Note: the PDK is modified. The flow below ran on IHP SG13G2 with a modified .lib file, in which the cells' delays, pin capacitances and power were randomly rescaled. The results are therefore not those of the original IHP SG13G2. The other PDK files (.lef, .gds, wire RC) are unchanged.

===== src/rtl/range_binner_nb.sv =====
// Single-pass threshold binner: scans a 2^A-word source memory, stably partitions
// the words into low/mid/high buffers and exposes per-bin counts plus a masked readback port.
module range_binner_nb #(
  parameter int N = 8,
  parameter int A = 4
) (
  input  logic         clk,
  input  logic         clr,
  input  logic         start,
  input  logic [N-1:0] lo_th,
  input  logic [N-1:0] hi_th,
  output logic [A-1:0] src_addr,
  input  logic [N-1:0] src_data,
  output logic         busy,
  output logic         done,
  output logic [A:0]   cnt_lo,
  output logic [A:0]   cnt_mid,
  output logic [A:0]   cnt_hi,
  input  logic [1:0]   rd_bin,
  input  logic [A-1:0] rd_addr,
  output logic [N-1:0] rd_data
);

  localparam int D = 1 << A;

  localparam logic [1:0] IDLE = 2'd0;
  localparam logic [1:0] SCAN = 2'd1;
  localparam logic [1:0] DONE = 2'd2;

  localparam logic [1:0] BIN_LO  = 2'd0;
  localparam logic [1:0] BIN_MID = 2'd1;
  localparam logic [1:0] BIN_HI  = 2'd2;

  logic [1:0]   state;
  logic [1:0]   sel;
  logic         scan_we;
  logic [N-1:0] rd_word;

  logic [N-1:0] mem_lo  [D];
  logic [N-1:0] mem_mid [D];
  logic [N-1:0] mem_hi  [D];

  assign busy    = (state == SCAN);
  assign done    = (state == DONE);
  assign scan_we = busy && !clr;

  // Low test wins, so inverted thresholds leave the mid bin empty.
  always_comb begin
    // NOTE: default assignment first so no path through this block infers a latch.
    sel = BIN_MID;
    if (src_data < lo_th)
      sel = BIN_LO;
    else if (src_data > hi_th)
      sel = BIN_HI;
  end

  always_ff @(posedge clk) begin
    if (clr) begin
      // NOTE: sequential state is updated with non-blocking assignments only.
      state    <= IDLE;
      src_addr <= '0;
      cnt_lo   <= '0;
      cnt_mid  <= '0;
      cnt_hi   <= '0;
    end else begin
      case (state)
        SCAN: begin
          src_addr <= src_addr + A'(1);
          case (sel)
            BIN_LO:  cnt_lo  <= cnt_lo  + (A+1)'(1);
            BIN_HI:  cnt_hi  <= cnt_hi  + (A+1)'(1);
            default: cnt_mid <= cnt_mid + (A+1)'(1);
          endcase
          if (src_addr == '1)
            state <= DONE;
        end
        IDLE, DONE: begin
          if (start) begin
            state    <= SCAN;
            src_addr <= '0;
            cnt_lo   <= '0;
            cnt_mid  <= '0;
            cnt_hi   <= '0;
          end
        end
        default: state <= IDLE;
      endcase
    end
  end

  // NOTE: buffers carry no reset; stale words are hidden by the count mask on readback.
  always_ff @(posedge clk) begin
    if (scan_we) begin
      case (sel)
        BIN_LO:  mem_lo[cnt_lo[A-1:0]]   <= src_data;
        BIN_HI:  mem_hi[cnt_hi[A-1:0]]   <= src_data;
        default: mem_mid[cnt_mid[A-1:0]] <= src_data;
      endcase
    end
  end

  // Readback only exposes slots below the bin's current count.
  always_comb begin
    rd_word = '0;
    case (rd_bin)
      BIN_LO:  if ({1'b0, rd_addr} < cnt_lo)  rd_word = mem_lo[rd_addr];
      BIN_MID: if ({1'b0, rd_addr} < cnt_mid) rd_word = mem_mid[rd_addr];
      BIN_HI:  if ({1'b0, rd_addr} < cnt_hi)  rd_word = mem_hi[rd_addr];
      default: rd_word = '0;
    endcase
  end

  always_ff @(posedge clk) begin
    if (clr)
      rd_data <= '0;
    else
      rd_data <= rd_word;
  end

endmodule

===== config.mk =====
export PLATFORM = ihp-sg13g2
export DESIGN_NAME = range_binner_nb
export DESIGN_NICKNAME = d
export VERILOG_FILES = /design/src/rtl/range_binner_nb.sv
export SDC_FILE = /design/constraint.sdc
export NUM_CORES = 1
export LEC_CHECK = 0
export BUFFER_PORTS_ARGS = -buffer_cell sg13g2_buf_4
export CAP_MARGIN = 15
export CORE_AREA = 20 20 283 286
export CTS_BUF_LIST = sg13g2_buf_4
export CTS_CLUSTER_SIZE = 4
export DETAILED_ROUTE_END_ITERATION = 12
export DIE_AREA = 0 0 303 306
export LIB_FILES = /design/modified/sg13g2_stdcell_typ_1p20V_25C.lib
export PLACE_DENSITY_LB_ADDON = 0.08
export SYNTH_ARGS = -nofsm -noshare
export SYNTH_HDL_FRONTEND = slang
export SYNTH_SLANG_ARGS = --single-unit

===== constraint.sdc =====
create_clock -name clk -period 5.65 [get_ports clk]
set_input_delay 0.565 -clock clk [delete_from_list [all_inputs] [get_ports clk]]
set_output_delay 0.565 -clock clk [all_outputs]
set_load 0.02 [all_outputs]

===== ihp-sg13g2_excerpts/config.mk =====
# From ihp-sg13g2/config.mk (excerpt)
# A value set with ?= is a default, which the design's own settings replace.
export DONT_USE_CELLS += \
sg13g2_lgcp_1 \
sg13g2_sighold \
sg13g2_slgcp_1 \
sg13g2_dfrbp_2
export IO_PLACER_V ?= Metal2
export IO_PLACER_H ?= Metal3
export MIN_ROUTING_LAYER    ?= Metal2
export MAX_ROUTING_LAYER    ?= Metal5

===== ihp-sg13g2_excerpts/tech.lef =====
# From ihp-sg13g2/lef/sg13g2_tech.lef (excerpt)
LAYER Metal1
  TYPE ROUTING ;
  DIRECTION HORIZONTAL ;
  PITCH 0.42 ;
  WIDTH 0.16 ;
END Metal1
LAYER Metal2
  TYPE ROUTING ;
  DIRECTION VERTICAL ;
  PITCH 0.48 ;
  WIDTH 0.20 ;
END Metal2
LAYER Metal3
  TYPE ROUTING ;
  DIRECTION HORIZONTAL ;
  PITCH 0.42 ;
  WIDTH 0.20 ;
END Metal3
LAYER Metal4
  TYPE ROUTING ;
  DIRECTION VERTICAL ;
  PITCH 0.48 ;
  WIDTH 0.20 ;
END Metal4
LAYER Metal5
  TYPE ROUTING ;
  DIRECTION HORIZONTAL ;
  PITCH 0.42 ;
  WIDTH 0.20 ;
END Metal5
# From ihp-sg13g2/lef/sg13g2_stdcell.lef (excerpt)
SITE CoreSite
  CLASS CORE ;
  SIZE 0.48 BY 3.78 ;
END CoreSite

===== ihp-sg13g2_excerpts/setRC.tcl =====
# From ihp-sg13g2/setRC.tcl (excerpt)
# kohm/um and pF/um, for estimates until the routed wires are extracted.
set_layer_rc -layer Metal2 -resistance 2.53519E-03 -capacitance 1.69121E-04
set_layer_rc -layer Metal3 -resistance 1.54329E-03 -capacitance 1.82832E-04
set_layer_rc -layer Metal4 -resistance 6.31424E-04 -capacitance 1.66454E-04
set_layer_rc -layer Metal5 -resistance 6.84051E-04 -capacitance 8.57431E-05
set_wire_rc -signal -resistance 2.07259E-03 -capacitance 1.73072E-04
set_wire_rc -clock -resistance 2.48603E-03 -capacitance 1.44812E-04

===== ihp-sg13g2_excerpts/modified/cells.lib =====
/* modified .lib (not the original values) */
/* Excerpt of the modified library that the flow read. It holds, for a selection of cell families,
   the type with the most total area after synthesis of the first run. It also covers part of the
   worst setup path after layout of the first run. Delay tables are given for some arcs of that
   path, cut to the rows and columns near its slews and loads. Where several tables fit an arc's
   edges, the slowest sets its delay; tables that set no delay on this path are left out. The other
   tables are samples, cut to their first index points. Everything else is left out. */
/* /design/modified/sg13g2_stdcell_typ_1p20V_25C.lib (modified) */
library (sg13g2_stdcell_typ_1p20V_25C) {
  delay_model : table_lookup;
  capacitive_load_unit (1,pf);
  leakage_power_unit : "1pW";
  time_unit : "1ns";
  voltage_unit : "1V";
  nom_voltage : 1.2;
  power_lut_template (POWER_7x7ds1) {
    variable_1 : input_transition_time;
    variable_2 : total_output_net_capacitance;
  }
  lu_table_template (TIMING_DELAY_7x7ds1) {
    variable_1 : input_net_transition;
    variable_2 : total_output_net_capacitance;
  }
  power_lut_template (passive_POWER_7x1ds1) {
    variable_1 : input_transition_time;
  }
  cell (sg13g2_a21oi_1) {
    area : 9.072;
    cell_leakage_power : 67.5414;
    pin (Y) {
      direction : "output";
      function : "!((A1*A2)+B1)";
    }
    pin (A1) {
      direction : "input";
      capacitance : 0.00382768;
    }
    pin (A2) {
      direction : "input";
      capacitance : 0.00387285;
    }
    pin (B1) {
      direction : "input";
      capacitance : 0.00365543;
    }
  }
  cell (sg13g2_a221oi_1) {
    area : 14.5152;
    pin (Y) {
      direction : "output";
      function : "!((A1*A2)+(B1*B2)+C1)";
      timing () {
        related_pin : "B2";
        timing_sense : negative_unate;
        timing_type : combinational;
        when : "(A1 * !A2 * B1 * !C1)";
        cell_fall (TIMING_DELAY_7x7ds1) {
          index_1 ("0.3294, 0.6408");
          index_2 ("0.001, 0.0234");
          values ( \
            "0.182417, 0.378914", \
            "0.238854, 0.499122" \
          );
        }
      }
    }
    pin (A1) {
      direction : "input";
      capacitance : 0.00376752;
    }
    pin (A2) {
      direction : "input";
      capacitance : 0.00381314;
    }
    pin (B1) {
      direction : "input";
      capacitance : 0.00371415;
    }
    pin (B2) {
      direction : "input";
      capacitance : 0.00383615;
    }
    pin (C1) {
      direction : "input";
      capacitance : 0.00362699;
    }
  }
  cell (sg13g2_and2_1) {
    area : 9.072;
    cell_leakage_power : 66.0528;
    pin (X) {
      direction : "output";
      function : "(A*B)";
      timing () {
        related_pin : "A";
        timing_sense : positive_unate;
        timing_type : combinational;
        cell_rise (TIMING_DELAY_7x7ds1) {
          index_1 ("0.0186, 0.0966");
          index_2 ("0.001, 0.0234, 0.039");
          values ( \
            "0.0682864, 0.139134, 0.184149", \
            "0.101442, 0.173292, 0.218228" \
          );
        }
      }
    }
    pin (A) {
      direction : "input";
      capacitance : 0.00279682;
    }
    pin (B) {
      direction : "input";
      capacitance : 0.00278973;
    }
  }
  cell (sg13g2_buf_1) {
    area : 7.2576;
    cell_leakage_power : 49.6426;
    pin (X) {
      direction : "output";
      function : "A";
      timing () {
        related_pin : "A";
        timing_sense : positive_unate;
        timing_type : combinational;
        cell_fall (TIMING_DELAY_7x7ds1) {
          index_1 ("0.0186, 0.0966, 0.174, 0.3294");
          index_2 ("0.0234, 0.039, 0.0648, 0.108");
          values ( \
            "0.106812, 0.141346, 0.198166, 0.293185", \
            "0.140715, 0.175314, 0.23218, 0.32721", \
            "0.161829, 0.196537, 0.253554, 0.348545", \
            "0.192643, 0.227256, 0.284337, 0.37936" \
          );
        }
      }
      internal_power () {
        related_pin : "A";
        rise_power (POWER_7x7ds1) {
          index_1 ("0.0186, 0.0966, 0.174");
          index_2 ("0.001, 0.0234, 0.039");
          values ( \
            "0.00497155, 0.00532825, 0.00531908", \
            "0.00473545, 0.00502783, 0.00509464", \
            "0.0047685, 0.00498299, 0.00499049" \
          );
        }
      }
    }
    pin (A) {
      direction : "input";
      capacitance : 0.00201442;
    }
  }
  cell (sg13g2_dfrbpq_1) {
    area : 48.9888;
    cell_leakage_power : 316.52;
    pin (Q) {
      direction : "output";
      function : "IQ";
      timing () {
        related_pin : "CLK";
        timing_sense : non_unate;
        timing_type : rising_edge;
        cell_rise (TIMING_DELAY_7x7ds1) {
          index_1 ("0.0186, 0.0966");
          index_2 ("0.001, 0.0234, 0.039");
          values ( \
            "0.250099, 0.35449, 0.423795", \
            "0.310213, 0.415523, 0.485014" \
          );
        }
      }
    }
    pin (CLK) {
      direction : "input";
      capacitance : 0.00293586;
      internal_power () {
        rise_power (passive_POWER_7x1ds1) {
          index_1 ("0.0186, 0.0966, 0.174");
          values ( \
            "0.0117096, 0.0113001, 0.0113281" \
          );
        }
      }
    }
    pin (D) {
      direction : "input";
      capacitance : 0.0015048;
    }
    pin (RESET_B) {
      direction : "input";
      capacitance : 0.00539186;
    }
    ff (IQ,IQN) {
      clear : "RESET_B'";
      clocked_on : "CLK";
      next_state : "D";
    }
  }
  cell (sg13g2_inv_1) {
    area : 5.4432;
    cell_leakage_power : 24.5712;
    pin (Y) {
      direction : "output";
      function : "!(A)";
      timing () {
        related_pin : "A";
        timing_sense : negative_unate;
        timing_type : combinational;
        cell_rise (TIMING_DELAY_7x7ds1) {
          index_1 ("0.0186, 0.0966");
          index_2 ("0.001, 0.0234, 0.039");
          values ( \
            "0.0263228, 0.108668, 0.164015", \
            "0.0509868, 0.163045, 0.220598" \
          );
        }
      }
    }
    pin (A) {
      direction : "input";
      capacitance : 0.00255203;
    }
  }
  cell (sg13g2_mux2_1) {
    area : 18.144;
    cell_leakage_power : 128.096;
    pin (X) {
      direction : "output";
      function : "(!S*A0)+(S*A1)";
      timing () {
        related_pin : "S";
        timing_sense : negative_unate;
        timing_type : combinational;
        when : "(A0 * !A1)";
        cell_fall (TIMING_DELAY_7x7ds1) {
          index_1 ("0.6408, 1.263");
          index_2 ("0.001, 0.0234");
          values ( \
            "0.279154, 0.347799", \
            "0.343448, 0.412839" \
          );
        }
      }
      internal_power () {
        related_pin : "S";
        rise_power (POWER_7x7ds1) {
          index_1 ("0.0186, 0.0966");
          index_2 ("0.001, 0.0234");
          values ( \
            "0.010166, 0.0105923", \
            "0.0100637, 0.0104683" \
          );
        }
      }
    }
    pin (A0) {
      direction : "input";
      capacitance : 0.00244688;
    }
    pin (A1) {
      direction : "input";
      capacitance : 0.00253846;
    }
    pin (S) {
      direction : "input";
      capacitance : 0.00444427;
    }
  }
  cell (sg13g2_nand2_2) {
    area : 10.8864;
    pin (Y) {
      direction : "output";
      function : "!(A*B)";
      timing () {
        related_pin : "B";
        timing_sense : negative_unate;
        timing_type : combinational;
        cell_fall (TIMING_DELAY_7x7ds1) {
          index_1 ("0.174, 0.3294");
          index_2 ("0.001, 0.0468, 0.078");
          values ( \
            "0.0799207, 0.227924, 0.30731", \
            "0.0988046, 0.286456, 0.375371" \
          );
        }
      }
    }
    pin (A) {
      direction : "input";
      capacitance : 0.00676586;
    }
    pin (B) {
      direction : "input";
      capacitance : 0.00691289;
    }
  }
  cell (sg13g2_nand3_1) {
    area : 9.072;
    cell_leakage_power : 34.8739;
    pin (Y) {
      direction : "output";
      function : "!(A*B*C)";
    }
    pin (A) {
      direction : "input";
      capacitance : 0.00348452;
    }
    pin (B) {
      direction : "input";
      capacitance : 0.00364148;
    }
    pin (C) {
      direction : "input";
      capacitance : 0.0036048;
    }
  }
  cell (sg13g2_nor4_2) {
    area : 21.7728;
    cell_leakage_power : 151.647;
    pin (Y) {
      direction : "output";
      function : "!(A+B+C+D)";
      timing () {
        related_pin : "B";
        timing_sense : negative_unate;
        timing_type : combinational;
        cell_rise (TIMING_DELAY_7x7ds1) {
          index_1 ("0.0966, 0.174, 0.3294");
          index_2 ("0.0468, 0.078, 0.1296");
          values ( \
            "0.595546, 0.865475, 1.31135", \
            "0.626547, 0.897047, 1.34313", \
            "0.685334, 0.95729, 1.40372" \
          );
        }
      }
    }
    pin (A) {
      direction : "input";
      capacitance : 0.00529817;
    }
    pin (B) {
      direction : "input";
      capacitance : 0.00525979;
    }
    pin (C) {
      direction : "input";
      capacitance : 0.0052183;
    }
    pin (D) {
      direction : "input";
      capacitance : 0.00509125;
    }
  }
  cell (sg13g2_o21ai_1) {
    area : 9.072;
    cell_leakage_power : 60.7872;
    pin (Y) {
      direction : "output";
      function : "!((A1+A2)*B1)";
      timing () {
        related_pin : "A1";
        timing_sense : negative_unate;
        timing_type : combinational;
        cell_rise (TIMING_DELAY_7x7ds1) {
          index_1 ("0.0186, 0.0966");
          index_2 ("0.001, 0.0234, 0.039");
          values ( \
            "0.0695152, 0.232572, 0.344223", \
            "0.0991622, 0.266273, 0.378219" \
          );
        }
      }
    }
    pin (A1) {
      direction : "input";
      capacitance : 0.00424815;
    }
    pin (A2) {
      direction : "input";
      capacitance : 0.00420916;
    }
    pin (B1) {
      direction : "input";
      capacitance : 0.00404413;
    }
  }
  cell (sg13g2_or2_1) {
    area : 9.072;
    cell_leakage_power : 81.5754;
    pin (X) {
      direction : "output";
      function : "(A+B)";
      timing () {
        related_pin : "A";
        timing_sense : positive_unate;
        timing_type : combinational;
        cell_fall (TIMING_DELAY_7x7ds1) {
          index_1 ("0.0186, 0.0966, 0.174");
          index_2 ("0.001, 0.0234, 0.039");
          values ( \
            "0.0908737, 0.154228, 0.189536", \
            "0.119646, 0.183807, 0.219146", \
            "0.139743, 0.205553, 0.241163" \
          );
        }
      }
    }
    pin (A) {
      direction : "input";
      capacitance : 0.00328344;
    }
    pin (B) {
      direction : "input";
      capacitance : 0.00305517;
    }
  }
  cell (sg13g2_tiehi) {
    area : 7.2576;
    cell_leakage_power : 46.4529;
    pin (L_HI) {
      direction : "output";
      function : "1";
    }
  }
  cell (sg13g2_xor2_1) {
    area : 14.5152;
    cell_leakage_power : 114.587;
    pin (X) {
      direction : "output";
      function : "(A^B)";
      timing () {
        related_pin : "A";
        timing_sense : non_unate;
        timing_type : combinational;
        cell_rise (TIMING_DELAY_7x7ds1) {
          index_1 ("0.0186, 0.0966");
          index_2 ("0.001, 0.0234, 0.039");
          values ( \
            "0.106294, 0.345107, 0.50867", \
            "0.158085, 0.405018, 0.569113" \
          );
        }
      }
    }
    pin (A) {
      direction : "input";
      capacitance : 0.00746885;
    }
    pin (B) {
      direction : "input";
      capacitance : 0.00667629;
    }
  }
}

The following results are with the modified .lib, not the original.
After elaboration in Yosys (flattened, before gate mapping)
Memories as Yosys holds them, arrays and structs flattened.
Index checks and enable logic that the tools add are counted.
{"block": "word_totals", "elab_cells": 69, "inputBits": 33, "mem_bits_rw": 384, "n_memories": 3, "out_inout_bits": 29, "reg_bits": 29}
{"memory": "mem_hi", "depth": 16, "width": 8, "read_ports": 1, "rd_ports_with_merged_regs": 0, "wr": 1, "line": "41", "rtl": "logic [N-1:0] mem_hi [D];"}
{"memory": "mem_lo", "depth": 16, "width": 8, "read_ports": 1, "rd_ports_with_merged_regs": 0, "wr": 1, "line": "39", "rtl": "logic [N-1:0] mem_lo [D];"}
{"memory": "mem_mid", "depth": 16, "width": 8, "read_ports": 1, "rd_ports_with_merged_regs": 0, "wr": 1, "line": "40", "rtl": "logic [N-1:0] mem_mid [D];"}
{"block": "classes", "mux": 27, "n_reduce_logical": 13, "order_cmp": 5, "addsub": 4, "eq_ne": 11}
{"cell": "5-bit one-hot mux with 2 select lines", "n": 3}
{"cell": "8-bit two-way mux", "n": 3}
{"cell": "8-bit one-hot mux with 3 select lines", "n": 1}
{"cell": "5-bit two-way mux", "n": 4}
{"cell": "5-bit by 1-bit adder with 5-bit output, second input constant", "n": 3}
{"cell": "4-bit by 5-bit < comparator with 1-bit output", "n": 3}
{"cell": "1-bit two-way mux", "n": 9}
{"cell": "3-bit AND reduction", "n": 3}
{"cell": "8-bit greater-than comparator", "n": 1}
{"cell": "8-bit < comparator", "n": 1}
{"cell": "2-bit two-way mux", "n": 4}
{"cell": "4-bit one-hot mux with 2 select lines", "n": 1}
{"cell": "2-bit == test, second input constant", "n": 3}
{"cell": "2-bit logical NOT", "n": 3}
{"cell": "2-bit by 1-bit inequality test with 1-bit output, second input constant", "n": 3}
{"cell": "4-bit by 1-bit adder with 4-bit output, second input constant", "n": 1}
{"cell": "2-bit by 1-bit == test with 1-bit output, second input constant", "n": 2}
{"cell": "4-bit == test, second input constant", "n": 1}
{"cell": "4-bit two-way mux", "n": 1}
{"cell": "2-bit inequality test, second input constant", "n": 2}
{"cell": "2-bit one-hot mux with 2 select lines", "n": 1}
{"cell": "2-bit AND reduction", "n": 2}
{"cell": "2-bit OR reduction", "n": 2}
{"cell": "2-bit nonzero test", "n": 1}
{"cell": "2 further kinds", "n": 2}

Depth between registers and ports, before layout
Gate-level depths: netlist of the first run.
{"block": "logic_depth", "depth_word": 8, "mapped_depth": 12, "mapped_depth_nobuf": 7}

Worst setup path before layout of the first run
No wires, ideal clock.
{"block": "synth_path", "path_kind": "input to register", "startpoint": "input port src_data[7]", "endpoint": "memory mem_hi[2][0]", "path_slack_ns": 3.114, "stages": 11, "arrival_time_ns": 2.339, "path_cell_list": "buf_8 -> or2_1 -> a221oi_1 -> a221oi_1 -> a21oi_2 -> nand2_2 -> buf_8 -> buf_16 -> nor4_2 -> buf_8 -> mux2_1"}
{"block": "synth_between", "elab_chain_len": 7, "elab_cells_between_ends": 8, "classes_between": "2 x order compare; 1 x eq/ne; 5 x mux"}
{"item": "start: declaration", "line": "13", "rtl": "input logic [N-1:0] src_data,"}
{"item": "8-bit greater-than comparator", "line": "53", "rtl": "else if (src_data > hi_th)"}
{"item": "2-bit two-way mux", "line": "53"}
{"item": "2-bit two-way mux *", "line": "51", "rtl": "if (src_data < lo_th)"}
{"item": "2-bit == test *", "line": "94", "rtl": "case (sel)"}
{"item": "1-bit two-way mux *", "line": "94"}
{"item": "1-bit two-way mux *", "line": "93", "rtl": "if (scan_we) begin"}
{"item": "1-bit two-way mux (implied by the code) *", "line": "96", "rtl": "BIN_HI: mem_hi[cnt_hi[A-1:0]] <= src_data;"}
{"item": "end: declaration", "line": "41"}
Every way passes the cells marked *; elsewhere a longest branch is shown, timed or not.

Worst setup path in the final report of the first run
{"block": "layout_path", "startpoint": "input port src_data[7]", "endpoint": "memory mem_hi[0][4]"}
The elaborated chain is that of the path after synthesis.

Cells and area after synthesis of the first run, for the excerpt's cell types
{"cell_type": "dfrbpq_1", "n": 413, "total_area_um2": 20232.4}
{"cell_type": "mux2_1", "n": 396, "total_area_um2": 7185.0}
{"cell_type": "buf_1", "n": 114, "total_area_um2": 827.4}
{"cell_type": "nand3_1", "n": 71, "total_area_um2": 644.1}
{"cell_type": "nor4_2", "n": 13, "total_area_um2": 283.0}
{"cell_type": "o21ai_1", "n": 24, "total_area_um2": 217.7}
{"cell_type": "a21oi_1", "n": 22, "total_area_um2": 199.6}
{"cell_type": "a221oi_1", "n": 8, "total_area_um2": 116.1}
{"cell_type": "xor2_1", "n": 7, "total_area_um2": 101.6}
{"cell_type": "and2_1", "n": 10, "total_area_um2": 90.7}
{"cell_type": "inv_1", "n": 15, "total_area_um2": 81.6}
{"cell_type": "or2_1", "n": 9, "total_area_um2": 81.6}
{"cell_type": "nand2_2", "n": 1, "total_area_um2": 10.9}
{"cell_type": "tiehi", "n": 1, "total_area_um2": 7.3}
{"cell_type": "other types (20)", "n": 335, "total_area_um2": 6729.4}
{"cell_type": "total", "n": 1439, "total_area_um2": 36808.5}

Slew, load and delay along the final worst setup path of the first run
Loads are pin plus wire capacitance. Wire resistance can move a delay away from a plain table lookup.
{"block": "layout_path_start", "path_kind": "input to register", "input_arrival_ns": 0.5650}
{"cell_type": "buf_4", "arc": "A to X", "edges": "fall to fall", "wire_delay_in_ns": 0.0002, "input_transition_ns": 0.0004, "fanout": 6, "load_pF": 0.0228, "cell_delay_ns": 0.0680}
{"cell_type": "buf_1", "arc": "A to X", "edges": "fall to fall", "wire_delay_in_ns": 0.0002, "input_transition_ns": 0.0303, "fanout": 8, "load_pF": 0.0518, "cell_delay_ns": 0.1736}
{"cell_type": "or2_1", "arc": "A to X", "edges": "fall to fall", "wire_delay_in_ns": 0.0009, "input_transition_ns": 0.1628, "fanout": 1, "load_pF": 0.0054, "cell_delay_ns": 0.1497}
{"cell_type": "a221oi_1", "arc": "B2 to Y", "edges": "fall to rise", "wire_delay_in_ns": 0.0000, "input_transition_ns": 0.0354, "fanout": 3, "load_pF": 0.0188, "cell_delay_ns": 0.3846}
{"cell_type": "a221oi_1", "arc": "B2 to Y", "edges": "rise to fall", "wire_delay_in_ns": 0.0002, "input_transition_ns": 0.4099, "fanout": 1, "load_pF": 0.0087, "cell_delay_ns": 0.2705}
{"cell_type": "a21oi_2", "arc": "B1 to Y", "edges": "fall to rise", "wire_delay_in_ns": 0.0001, "input_transition_ns": 0.1902, "fanout": 6, "load_pF": 0.0456, "cell_delay_ns": 0.3484}
{"cell_type": "nand2_2", "arc": "B to Y", "edges": "rise to fall", "wire_delay_in_ns": 0.0019, "input_transition_ns": 0.3251, "fanout": 7, "load_pF": 0.0371, "cell_delay_ns": 0.2450}
{"cell_type": "buf_1", "arc": "A to X", "edges": "fall to fall", "wire_delay_in_ns": 0.0006, "input_transition_ns": 0.1871, "fanout": 5, "load_pF": 0.0278, "cell_delay_ns": 0.1741}
{"cell_type": "buf_1", "arc": "A to X", "edges": "fall to fall", "wire_delay_in_ns": 0.0003, "input_transition_ns": 0.0926, "fanout": 8, "load_pF": 0.0526, "cell_delay_ns": 0.2030}
{"cell_type": "nor4_2", "arc": "B to Y", "edges": "fall to rise", "wire_delay_in_ns": 0.0008, "input_transition_ns": 0.1653, "fanout": 8, "load_pF": 0.0849, "cell_delay_ns": 0.9505}
{"cell_type": "mux2_1", "arc": "S to X", "edges": "rise to fall", "wire_delay_in_ns": 0.0044, "input_transition_ns": 1.0860, "fanout": 1, "load_pF": 0.0055, "cell_delay_ns": 0.3390}
{"block": "layout_path_end", "arrival_time_ns": 3.8812, "t_required_ns": 5.8876, "path_slack_ns": 2.0064}

The following results are with the modified .lib, not the original.
==> impl_metrics.toml, run 1 <==
[status]
status = "complete, but fails checks"
violations = "fanout limit"

[logic_synthesis]
synth_compound_area_frac = 0.0191
yosys.area.top_type = "dfrbpq_1"
synthTopCellsByCount = "413 x dfrbpq_1, 396 x mux2_1, 114 x buf_1"
ys_seq_area_frac = 0.550
ys_types = 34
synth_seq_cells = 413
synth_xor_area_frac = 0.00434
synth_area_um2 = 36800
synthSimpleGateAreaFrac = 0.0634
synth_cells = 1439
yosys_warnings = 1
synth_ff_type = "dfrbpq_1"
yosys-top-cells-area = "dfrbpq_1 55%, mux2_1 20%, mux4_1 12%"
muxShareOfSynthArea = 0.312
yosysMostFrequentCell = "dfrbpq_1"
synthDominantCellAreaShare = 0.550
synth_area_per_cell_um2 = 25.6
synth_comb_area_leader = "multiplexers"

[critical_path]
crit_arrival_ps = 3880
path_buf_inv = 4
crit_family = "simple AND/OR/NAND/NOR gates"
critical_path_class = "input pin to flop"
ff2ff_path_depth = 8
path_cells = "buf_4, buf_1, or2_1, a221oi_1, a221oi_1, a21oi_2, nand2_2, buf_1, buf_1, nor4_2, mux2_1"
timing.rr.start = "state[1]$_SDFFE_PP0P_"
rrSetupSlack_ps = 2270
critPathLaunch = "src_data[7]"
cp-start-kind = "input pin"
cpPeakStageDelay_ps = 950
required_ps = 5890
rr_endpoint = "mem_hi[15][7]$_DFFE_PP_"
crit_slowest_cell = "nor4_2"
critPathMaxFanout = 8
cp-end-kind = "flop"
cp_common_cell = "buf_1"

[placed_design]
gp_congestion = 0.508
port_buffers = 61
hpwlAfterDp_mm = 50.8

[clock_network]
cts_tree = "done"
clk_latency_ps = 460
numCtsBuffers = 121
root_buffer = "buf_4"
cts.repair.resized = 0
clk_pin_slew_ps = 40
htree_levels = 4
clockBufferDepth = 3
numClockSinks = 413
cts_setup_buffers = 0
postCtsHoldBufs = 0

[route]
drtAntennaViolNets = 0
drtIter0Drc = 511
drc = 0
vias_per_cell = 6.11
detail_route.wl_per_cell_um = 34.1
via_count = 12100
drt-metal2-wl_mm = 34.9
drt_pass1_iterations = 5
routed_wirelength_mm = 67.8
route.metal3.wl_mm = 31.6
wl_metal4_mm = 1.32

[power]
vdd_drop_max_uv = 2500
leakagePower_uw = 1.41
p_total_uw = 6140
p_per_area_nw_per_um2 = 147

[global_routing]
antenna_found_initial = 0
grt_max_degree = 17
grt_pass1_wl_mm = 101
grt_pass1_vias = 13400
grt_use_total = 0.0954
grt_overflow = 0

[cells_and_area]
nets = 2012
antennaDiodeCount = 0
drive_gt1_frac = 0.104
syn_to_final_growth_pct = 13.2

[sta]
setup_viol = 0
fanout_violations = 1
timing.final.hold_violations = 0
worst_slew_pin_slew_ps = 1090
final.setup.tns_ps = 0
period_minus_slack_ps = 3640
relSlewSlack = 0.567
slew_viol_final = 0
finClkSkew_ps = 26.5
period_share = 0.645
fmax_mhz = 274
rsz0062_at_grt = "false"

[worst_hold_path]
hold_start = "src_data[7]"
min-delay-path-class = "input pin to flop"
hold-path-cell-count = 2
min_to = "mem_lo[8][7]$_DFFE_PP_"

[die]
row_count = 69
die_w_um = 303
initial_utilization = 0.538
coreArea_um2 = 68500
taps = 0
die_y_um = 306
dieArea_um2 = 92700
ios = 62

[job]
cap_violations = 0
[metal layers]
metal,part of all wire,track usage
Metal2,0.51,0.226
Metal3,0.47,0.162
Metal4,0.019,0.00116
Metal5,0,0
[sequential cells by signal, indices dropped and copies added (netlist names)]
name / cells
cnt_hi: 5
rd_data: 8
mem_mid: 128
src_addr: 4
cnt_lo: 5
cnt_mid: 5
mem_lo: 128
state: 2
mem_hi: 128
[area by class of cell]
type,instances,area (um^2)
inverter,15,81.6
tie,413,3000
clock inverter,1,7.26
clock buffer,130,1890
sequential,413,20200
fill,3318,26800
timing repair buffer,185,1790
multi-input combinational,830,14700
[worst max path at each step]
stage	endpoint	slack [ps]	depth (start not counted)
after global routing	mem_hi[0][4]$_DFFE_PP_	1970	11
after CTS	mem_hi[0][4]$_DFFE_PP_	2100	11
after floorplan	mem_hi[2][0]$_DFFE_PP_	3110	11
final	mem_hi[0][4]$_DFFE_PP_	2010	11
after global placement	mem_hi[0][4]$_DFFE_PP_	1730	11
after detailed placement	mem_hi[0][4]$_DFFE_PP_	1620	11
[logic make-up (layout without fill, tap and decap cells)]
logic type / Yosys count / count (layout)
other cells: 1 / 413
xor+xnor: 11 / 11
buf+inv: 195 / 331
flops: 413 / 413
simple gates: 242 / 242
mux: 509 / 509
compound gates: 68 / 68
[per-stage QoR]
step	utilization	instances	setup slack (ps)	hold WS, ps	area (um^2)
after CTS	0.609	1987	2100	315	41700
after detailed placement	0.581	1856	1620	441	39800
final	0.609	1987	2010	351	41700
after global routing	0.609	1987	1970	281	41700
after floorplan	-	1851	3110	424	39800
after global placement	0.581	1856	1730	439	39800
[worst reg2reg max path, stage delays in order, from the launching register on]
cell	delay, ps
dfrbpq_1	360
nand2b_1	270
inv_1	180
buf_1	210
nand3_1	160
o21ai_1	470
nand4_1	320
nor2_1	870
mux2_1	320
[where the power goes]
group	internal [uW]	total [uW]	switching, uW
Combinational	186	358	172
Clock	728	1460	728
Sequential	4300	4330	25.2
Total	5220	6140	925
[cell usage in the layout (no fill, tap or decap)]
| cell | instances |
|---|---|
| nand2_2 | 1 |
| nor4_1 | 2 |
| nor3_1 | 9 |
| and3_1 | 6 |
| nor2b_1 | 29 |
| nand2_1 | 34 |
| nor2_1 | 22 |
| buf_4 | 191 |
| mux4_1 | 113 |
| a21oi_1 | 22 |
| a21o_1 | 8 |
| buf_1 | 124 |
| and2_1 | 10 |
| nand4_1 | 9 |
| inv_1 | 15 |
| mux2_1 | 396 |
| inv_2 | 1 |
| nor4_2 | 13 |
| dfrbpq_1 | 413 |
| a221oi_1 | 8 |
| or3_1 | 2 |
| nand3b_1 | 1 |
| tiehi | 413 |
| nand2b_1 | 20 |
| xor2_1 | 7 |
| nand3_1 | 71 |
| or2_1 | 9 |
| a21oi_2 | 1 |
| or4_1 | 4 |
| o21ai_1 | 24 |
| a22oi_1 | 5 |
| xnor2_1 | 4 |
Note: power is estimated with default switching activity, not from simulation.
==> inputs of run 2 (changes only) <==
Settings changed: ABC_AREA set to 1, CORE_AREA 20 20 283 286 to 20 20 302 305, DIE_AREA 0 0 303 306 to 0 0 322 325.
Clock period 5.65 ns to 3.6 ns, I/O delays scaled along.
The following results are with the modified .lib, not the original.
==> run 2 against run 1 <==
  * The run still ends with fanout limit unresolved
  * Sequential cell count unchanged
  * Non-clock buffer count up 247
  * Synthesized cell count is 100% higher
  * Clock power up 62%
  * Clock-buffer cell count is the same
  * Largest cell class unchanged
==> impl_metrics.toml, run 2 <==
[critical_path]
crit_family = "simple AND/OR/NAND/NOR gates"
cp-start-kind = "flop"
path_cells = "inv_2, nor2_1, inv_2, nor2_1, nand3_1, nor2_2, buf_1, nand2_1, o21ai_1"
cp-end-kind = "flop"
crit_arrival_ps = 3240
timing.rr.start = "state[0]$_SDFFE_PP0P_"
path_buf_inv = 3
required_ps = 3890
critPathMaxFanout = 8
rrSetupSlack_ps = 650
ff2ff_path_depth = 9
rr_endpoint = "mem_lo[9][1]$_DFFE_PP_"
crit_slowest_cell = "nand3_1"
critical_path_class = "flop to flop"
cpPeakStageDelay_ps = 670

[cells_and_area]
n_fill_cell = 4423
final_cell_mix = "674 x o21ai_1, 496 x nand2_1, 413 x dfrbpq_1, 413 x tiehi, 372 x nand3_1"
antennaDiodeCount = 0
drive_gt1_frac = 0.0848
nets = 3621
syn_to_final_growth_pct = 10.5
layout_commonest_cell = "o21ai_1"
finalNonFillerCells = 3596

[sta]
timing.final.hold_violations = 0
fmax_mhz = 339
period_minus_slack_ps = 2950
rsz0062_at_grt = "false"
worst_slew_pin_slew_ps = 632
slew_viol_final = 0
setup_viol = 0
fanout_violations = 1
finClkSkew_ps = 36.9
period_share = 0.820
final.setup.tns_ps = 0
relSlewSlack = 0.748

[die]
coreArea_um2 = 78800
ios = 62
row_count = 74
taps = 0
initial_utilization = 0.540
dieArea_um2 = 105000
die_y_um = 325
die_w_um = 322

[clock_network]
cts_tree = "done"
clk_pin_slew_ps = 40
numCtsBuffers = 121
htree_levels = 4
clk_latency_ps = 530
root_buffer = "buf_4"
clockBufferDepth = 3
numClockSinks = 413

[route]
detail_route.wl_per_cell_um = 25.9
drt_pass1_iterations = 4
routed_wirelength_mm = 93.0
drc = 0
vias_per_cell = 5.80
drtIter0Drc = 1191
drtAntennaViolNets = 0
via_count = 20800

[global_routing]
grt_overflow = 0
grt_use_total = 0.116
grt_pass1_vias = 21000
antenna_found_initial = 0
grt_max_degree = 17
grt_pass1_wl_mm = 142

[placed_design]
gp_congestion = 0.511
hpwlAfterDp_mm = 71.4
dp.cells = 3464
port_buffers = 61

[logic_synthesis]
synth_cells = 2926
synthTopCellsByCount = "674 x o21ai_1, 496 x nand2_1, 413 x dfrbpq_1"
synth_ff_type = "dfrbpq_1"
synthSimpleGateAreaFrac = 0.211
ys_types = 30
muxShareOfSynthArea = 0
synth_area_per_cell_um2 = 14.5
synth_seq_cells = 413
synth_compound_area_frac = 0.173
yosys.area.top_type = "dfrbpq_1"
yosys-top-cells-area = "dfrbpq_1 48%, o21ai_1 14%, nand2_1 8.5%"
synth_xor_area_frac = 0.00102
synth_comb_area_leader = "simple AND/OR/NAND/NOR gates"
yosys_warnings = 1
yosysMostFrequentCell = "o21ai_1"
synthDominantCellAreaShare = 0.476
synth_area_um2 = 42500
ys_seq_area_frac = 0.476

[worst_hold_path]
min_to = "mem_mid[15][7]$_DFFE_PP_"
min-delay-path-class = "input pin to flop"
hold_start = "src_data[7]"
hold-path-cell-count = 3

[job]
cap_violations = 0

[power]
leakagePower_uw = 1.58
p_per_area_nw_per_um2 = 224
vdd_drop_max_uv = 9440

[status]
status = "complete, but fails checks"
violations = "fanout limit"
run 2: cell types whose count changed after synthesis, sizes merged, moves of 12 or more:
| cell | previous run | this run |
|---|---|---|
| nand3 | 71 | 372 |
| o21ai | 24 | 674 |
| buf | 180 | 305 |
| a21oi | 23 | 114 |
| nand2 | 35 | 537 |
| mux4 | 113 | 0 |
| and3 | 6 | 21 |
| mux2 | 396 | 0 |
| nor2 | 22 | 73 |
| a22oi | 5 | 17 |
| inv | 15 | 329 |
| nor4 | 15 | 0 |
run 2: final cells by class:
class	count	area, um^2	area share
Timing Repair Buffer	432	3630	0.0772
Sequential cell	413	20200	0.430
Clock buffer	130	1890	0.0401
Multi-Input combinational cell	1878	16400	0.348
Tie cell	413	3000	0.0637
Inverter	329	1890	0.0402
Clock inverter	1	7.26	0.000154
run 2: cells by family after synthesis:
logic type / after synthesis
other cells: 1
compound gates: 807
buf+inv: 634
xor+xnor: 3
flops: 413
simple gates: 1068
run 2: worst reg2reg max path, delay by kind of cell (launching register included):
family	cells	stage delay, ps
DFF	1	380
and+or+nand+nor	5	1880
AOI/OAI and AO/OA	1	50
buffers and inverters	3	430
run 2: worst max-delay path by stage:
stage                                     start                 endpoint  depth (start not counted)
after floorplan                     src_data[3]   mem_hi[1][5]$_DFFE_PP_                         19
after global placement              src_data[2]  mem_mid[2][7]$_DFFE_PP_                         17
after detailed placement            src_data[2]  mem_mid[2][6]$_DFFE_PP_                         17
after CTS                 state[0]$_SDFFE_PP0P_   mem_lo[1][6]$_DFFE_PP_                          9
after global routing      state[0]$_SDFFE_PP0P_   mem_lo[1][6]$_DFFE_PP_                          9
final                     state[0]$_SDFFE_PP0P_   mem_lo[9][1]$_DFFE_PP_                          9
run 2: where the power goes:
group | internal, uW | switching (uW) | total [uW]
registers | 6980 | 138 | 7110
logic | 308 | 775 | 1080
clock network | 1140 | 1220 | 2360
total | 8430 | 2130 | 10600
run 2: routing by layer:
metal   up-vias  GRT usage  wire length (um)
Metal4        5    0.00362              4070
Metal2     9477      0.268             45300
Metal3      539      0.198             43700
Metal1    10800          -                 -
Metal5        -          0                26
run 2: metrics by stage:
step | setup slack [ps] | hold WS [ps] | power (uW) | area, um^2 | utilization
floorplan | 1710 | 408 | 7930 | 45500 | -
global placement | 663 | 421 | 8220 | 45100 | 0.572
detailed placement | 649 | 429 | 8250 | 45100 | 0.572
CTS | 683 | 2.50 | 10600 | 47000 | 0.596
global route | 467 | 7.54 | 10900 | 47000 | 0.597
finish | 648 | 78.2 | 10600 | 47000 | 0.597
run 2: repair_timing:
action	in CTS	in global routing
hold buffers	0	1
endpoints found under the hold margin	0	1
resized for setup	0	0
setup endpoints to repair	0	0
setup buffers	0	0
==> inputs of run 3 (changes only) <==
Clock period 3.6 ns to 2.65 ns, I/O delays scaled along.
The following results are with the modified .lib, not the original.
==> run 3 against run 2 <==
  * The run still ends with fanout limit unresolved
  * Die area did not move
  * Routed wire length up 1.4%
  * Clock skew shrank 15 ps
  * Highest routed layer unchanged
==> impl_metrics.toml, run 3 (synthesized netlist as in run 2, its figures left out) <==
[status]
violations = "fanout limit"
status = "complete, but fails checks"

[placed_design]
gp_congestion = 0.511
dp.cells = 3491
port_buffers = 61
hpwlAfterDp_mm = 72.5
place_area_um2 = 45400

[critical_path]
crit_slowest_cell = "nor2_2"
cp-start-kind = "input pin"
path_cells = "dlygate4sd3_1, buf_4, buf_1, inv_2, a22oi_1, nand2_2, nand2_2, nand2_2, nand2_2, inv_8, nand3_1, buf_1, nor2_2, buf_2, nand2_1, o21ai_1"
cpPeakStageDelay_ps = 370
cp_common_cell = "nand2_2"
required_ps = 2900
cp-end-kind = "flop"
critPathMaxFanout = 8
crit_arrival_ps = 2650
critical_path_class = "input pin to flop"

[cells_and_area]
final_area_um2 = 47600
syn_to_final_growth_pct = 11.9
utilization = 0.604
final_cell_mix = "674 x o21ai_1, 496 x nand2_1, 413 x dfrbpq_1, 413 x tiehi, 372 x nand3_1"
antennaDiodeCount = 0
layout_commonest_cell = "o21ai_1"
finalNonFillerCells = 3639
drive_gt1_frac = 0.0910
nets = 3663

[sta]
setup_viol = 0
relSlewSlack = 0.795
period_minus_slack_ps = 2400
slew_viol_final = 0
final.setup.tns_ps = 0
period_share = 0.906
fmax_mhz = 417
worst_slew_pin_slew_ps = 514
fanout_violations = 1
rsz0062_at_grt = "false"
timing.final.hold_violations = 0
finClkSkew_ps = 22.0

[global_routing]
antenna_found_initial = 0
grt_overflow = 0
grt_pass1_vias = 21000
grt_max_degree = 17
grt_use_total = 0.116
grt_pass1_wl_mm = 144

[worst_hold_path]
min-delay-path-class = "input pin to flop"

[power]
p_sw_uw = 2910
internal_power_uw = 11500
p_sw_frac = 0.202
clockPowerShare = 0.224
p_seq_frac = 0.672
leakagePower_uw = 1.55
pwr-share-comb = 0.104
vdd_drop_max_uv = 10300
p_per_area_nw_per_um2 = 302

[route]
drt_pass1_iterations = 5
routed_wirelength_mm = 94.4
detail_route.wl_per_cell_um = 25.9
drt-metal2-wl_mm = 46.0
drtAntennaViolNets = 0
via_count = 21100
drc = 0
drtIter0Drc = 1091
wl_metal4_mm = 3.58
route.metal3.wl_mm = 44.8
vias_per_cell = 5.81

[die]
die_y_um = 325
row_count = 74
initial_utilization = 0.540
dieArea_um2 = 105000
coreArea_um2 = 78800
taps = 0
die_w_um = 322
ios = 62

[clock_network]
numClockSinks = 413
clk_latency_ps = 470
clk_pin_slew_ps = 40
root_buffer = "buf_4"
numCtsBuffers = 121
clockBufferDepth = 3
htree_levels = 4
cts.repair.resized = 0
cts_tree = "done"

[job]
cap_violations = 0
-- run 3: changes by cell type in the layout (fill, tap and decap cells not counted), sizes merged --
| cell | before | now |
|---|---|---|
| buf | 561 | 603 |
| inv | 330 | 329 |
| dlygate4sd3 | 1 | 3 |
-- run 3: final timing paths --
kind                          start                 endpoint  slack, ps  cells past startpoint
max reg2reg   state[0]$_SDFFE_PP0P_   mem_lo[2][3]$_DFFE_PP_        300                     11
min                     src_data[0]  mem_hi[11][0]$_DFFE_PP_         50                      3
min reg2reg  mem_hi[3][2]$_DFFE_PP_   mem_hi[3][2]$_DFFE_PP_        440                      2
max                     src_data[4]   mem_lo[2][3]$_DFFE_PP_        250                     16
-- run 3: area by class of cell --
| type | count | area [um^2] |
|---|---|---|
| Tie cell | 413 | 3000 |
| Inverter | 329 | 1890 |
| Fill cell | 4465 | 31200 |
| Multi-Input combinational cell | 1878 | 16400 |
| Sequential cell | 413 | 20200 |
| Clock buffer | 132 | 1920 |
| Timing Repair Buffer | 474 | 4200 |
-- run 3: power groups by stage --
stage / Clock [uW] / Combinational (uW) / Sequential, uW
3_5_place_dp: 0 / 1460 / 9770
6_report: 3230 / 1500 / 9670
4_1_cts: 3240 / 1470 / 9670
5_1_grt: 3510 / 1670 / 9700
3_3_place_gp: 0 / 1440 / 9750
2_1_floorplan: 0 / 1060 / 9710
-- run 3: metrics by stage --
stage	setup slack [ps]	hold WS (ps)	power, uW
2_1_floorplan	851	408	10800
3_3_place_gp	-23.8	421	11200
3_5_place_dp	-63.7	428	11200
4_1_cts	118	7.09	14400
5_1_grt	21.0	0.610	14900
6_report	250	45.9	14400
-- run 3: metal layers --
| metal | vias to the layer above | global-route usage | share of wire |
|---|---|---|---|
| Metal5 | - | 0 | 0.00029 |
| Metal4 | 8 | 0.000805 | 0.038 |
| Metal3 | 562 | 0.202 | 0.47 |
| Metal2 | 9664 | 0.269 | 0.49 |
| Metal1 | 10900 | - | - |
-- run 3: worst max-delay path: cells and delay by family --
kind | cells | cell delay [ps]
buf+inv | 7 | 1270
simple gates | 7 | 890
compound gates | 2 | 200
-- run 3: repair_timing --
action                                 in CTS  in global routing
setup buffers                               0                 13
hold buffers                                1                  2
setup endpoints to repair                   0                186
endpoints found under the hold margin       1                  4
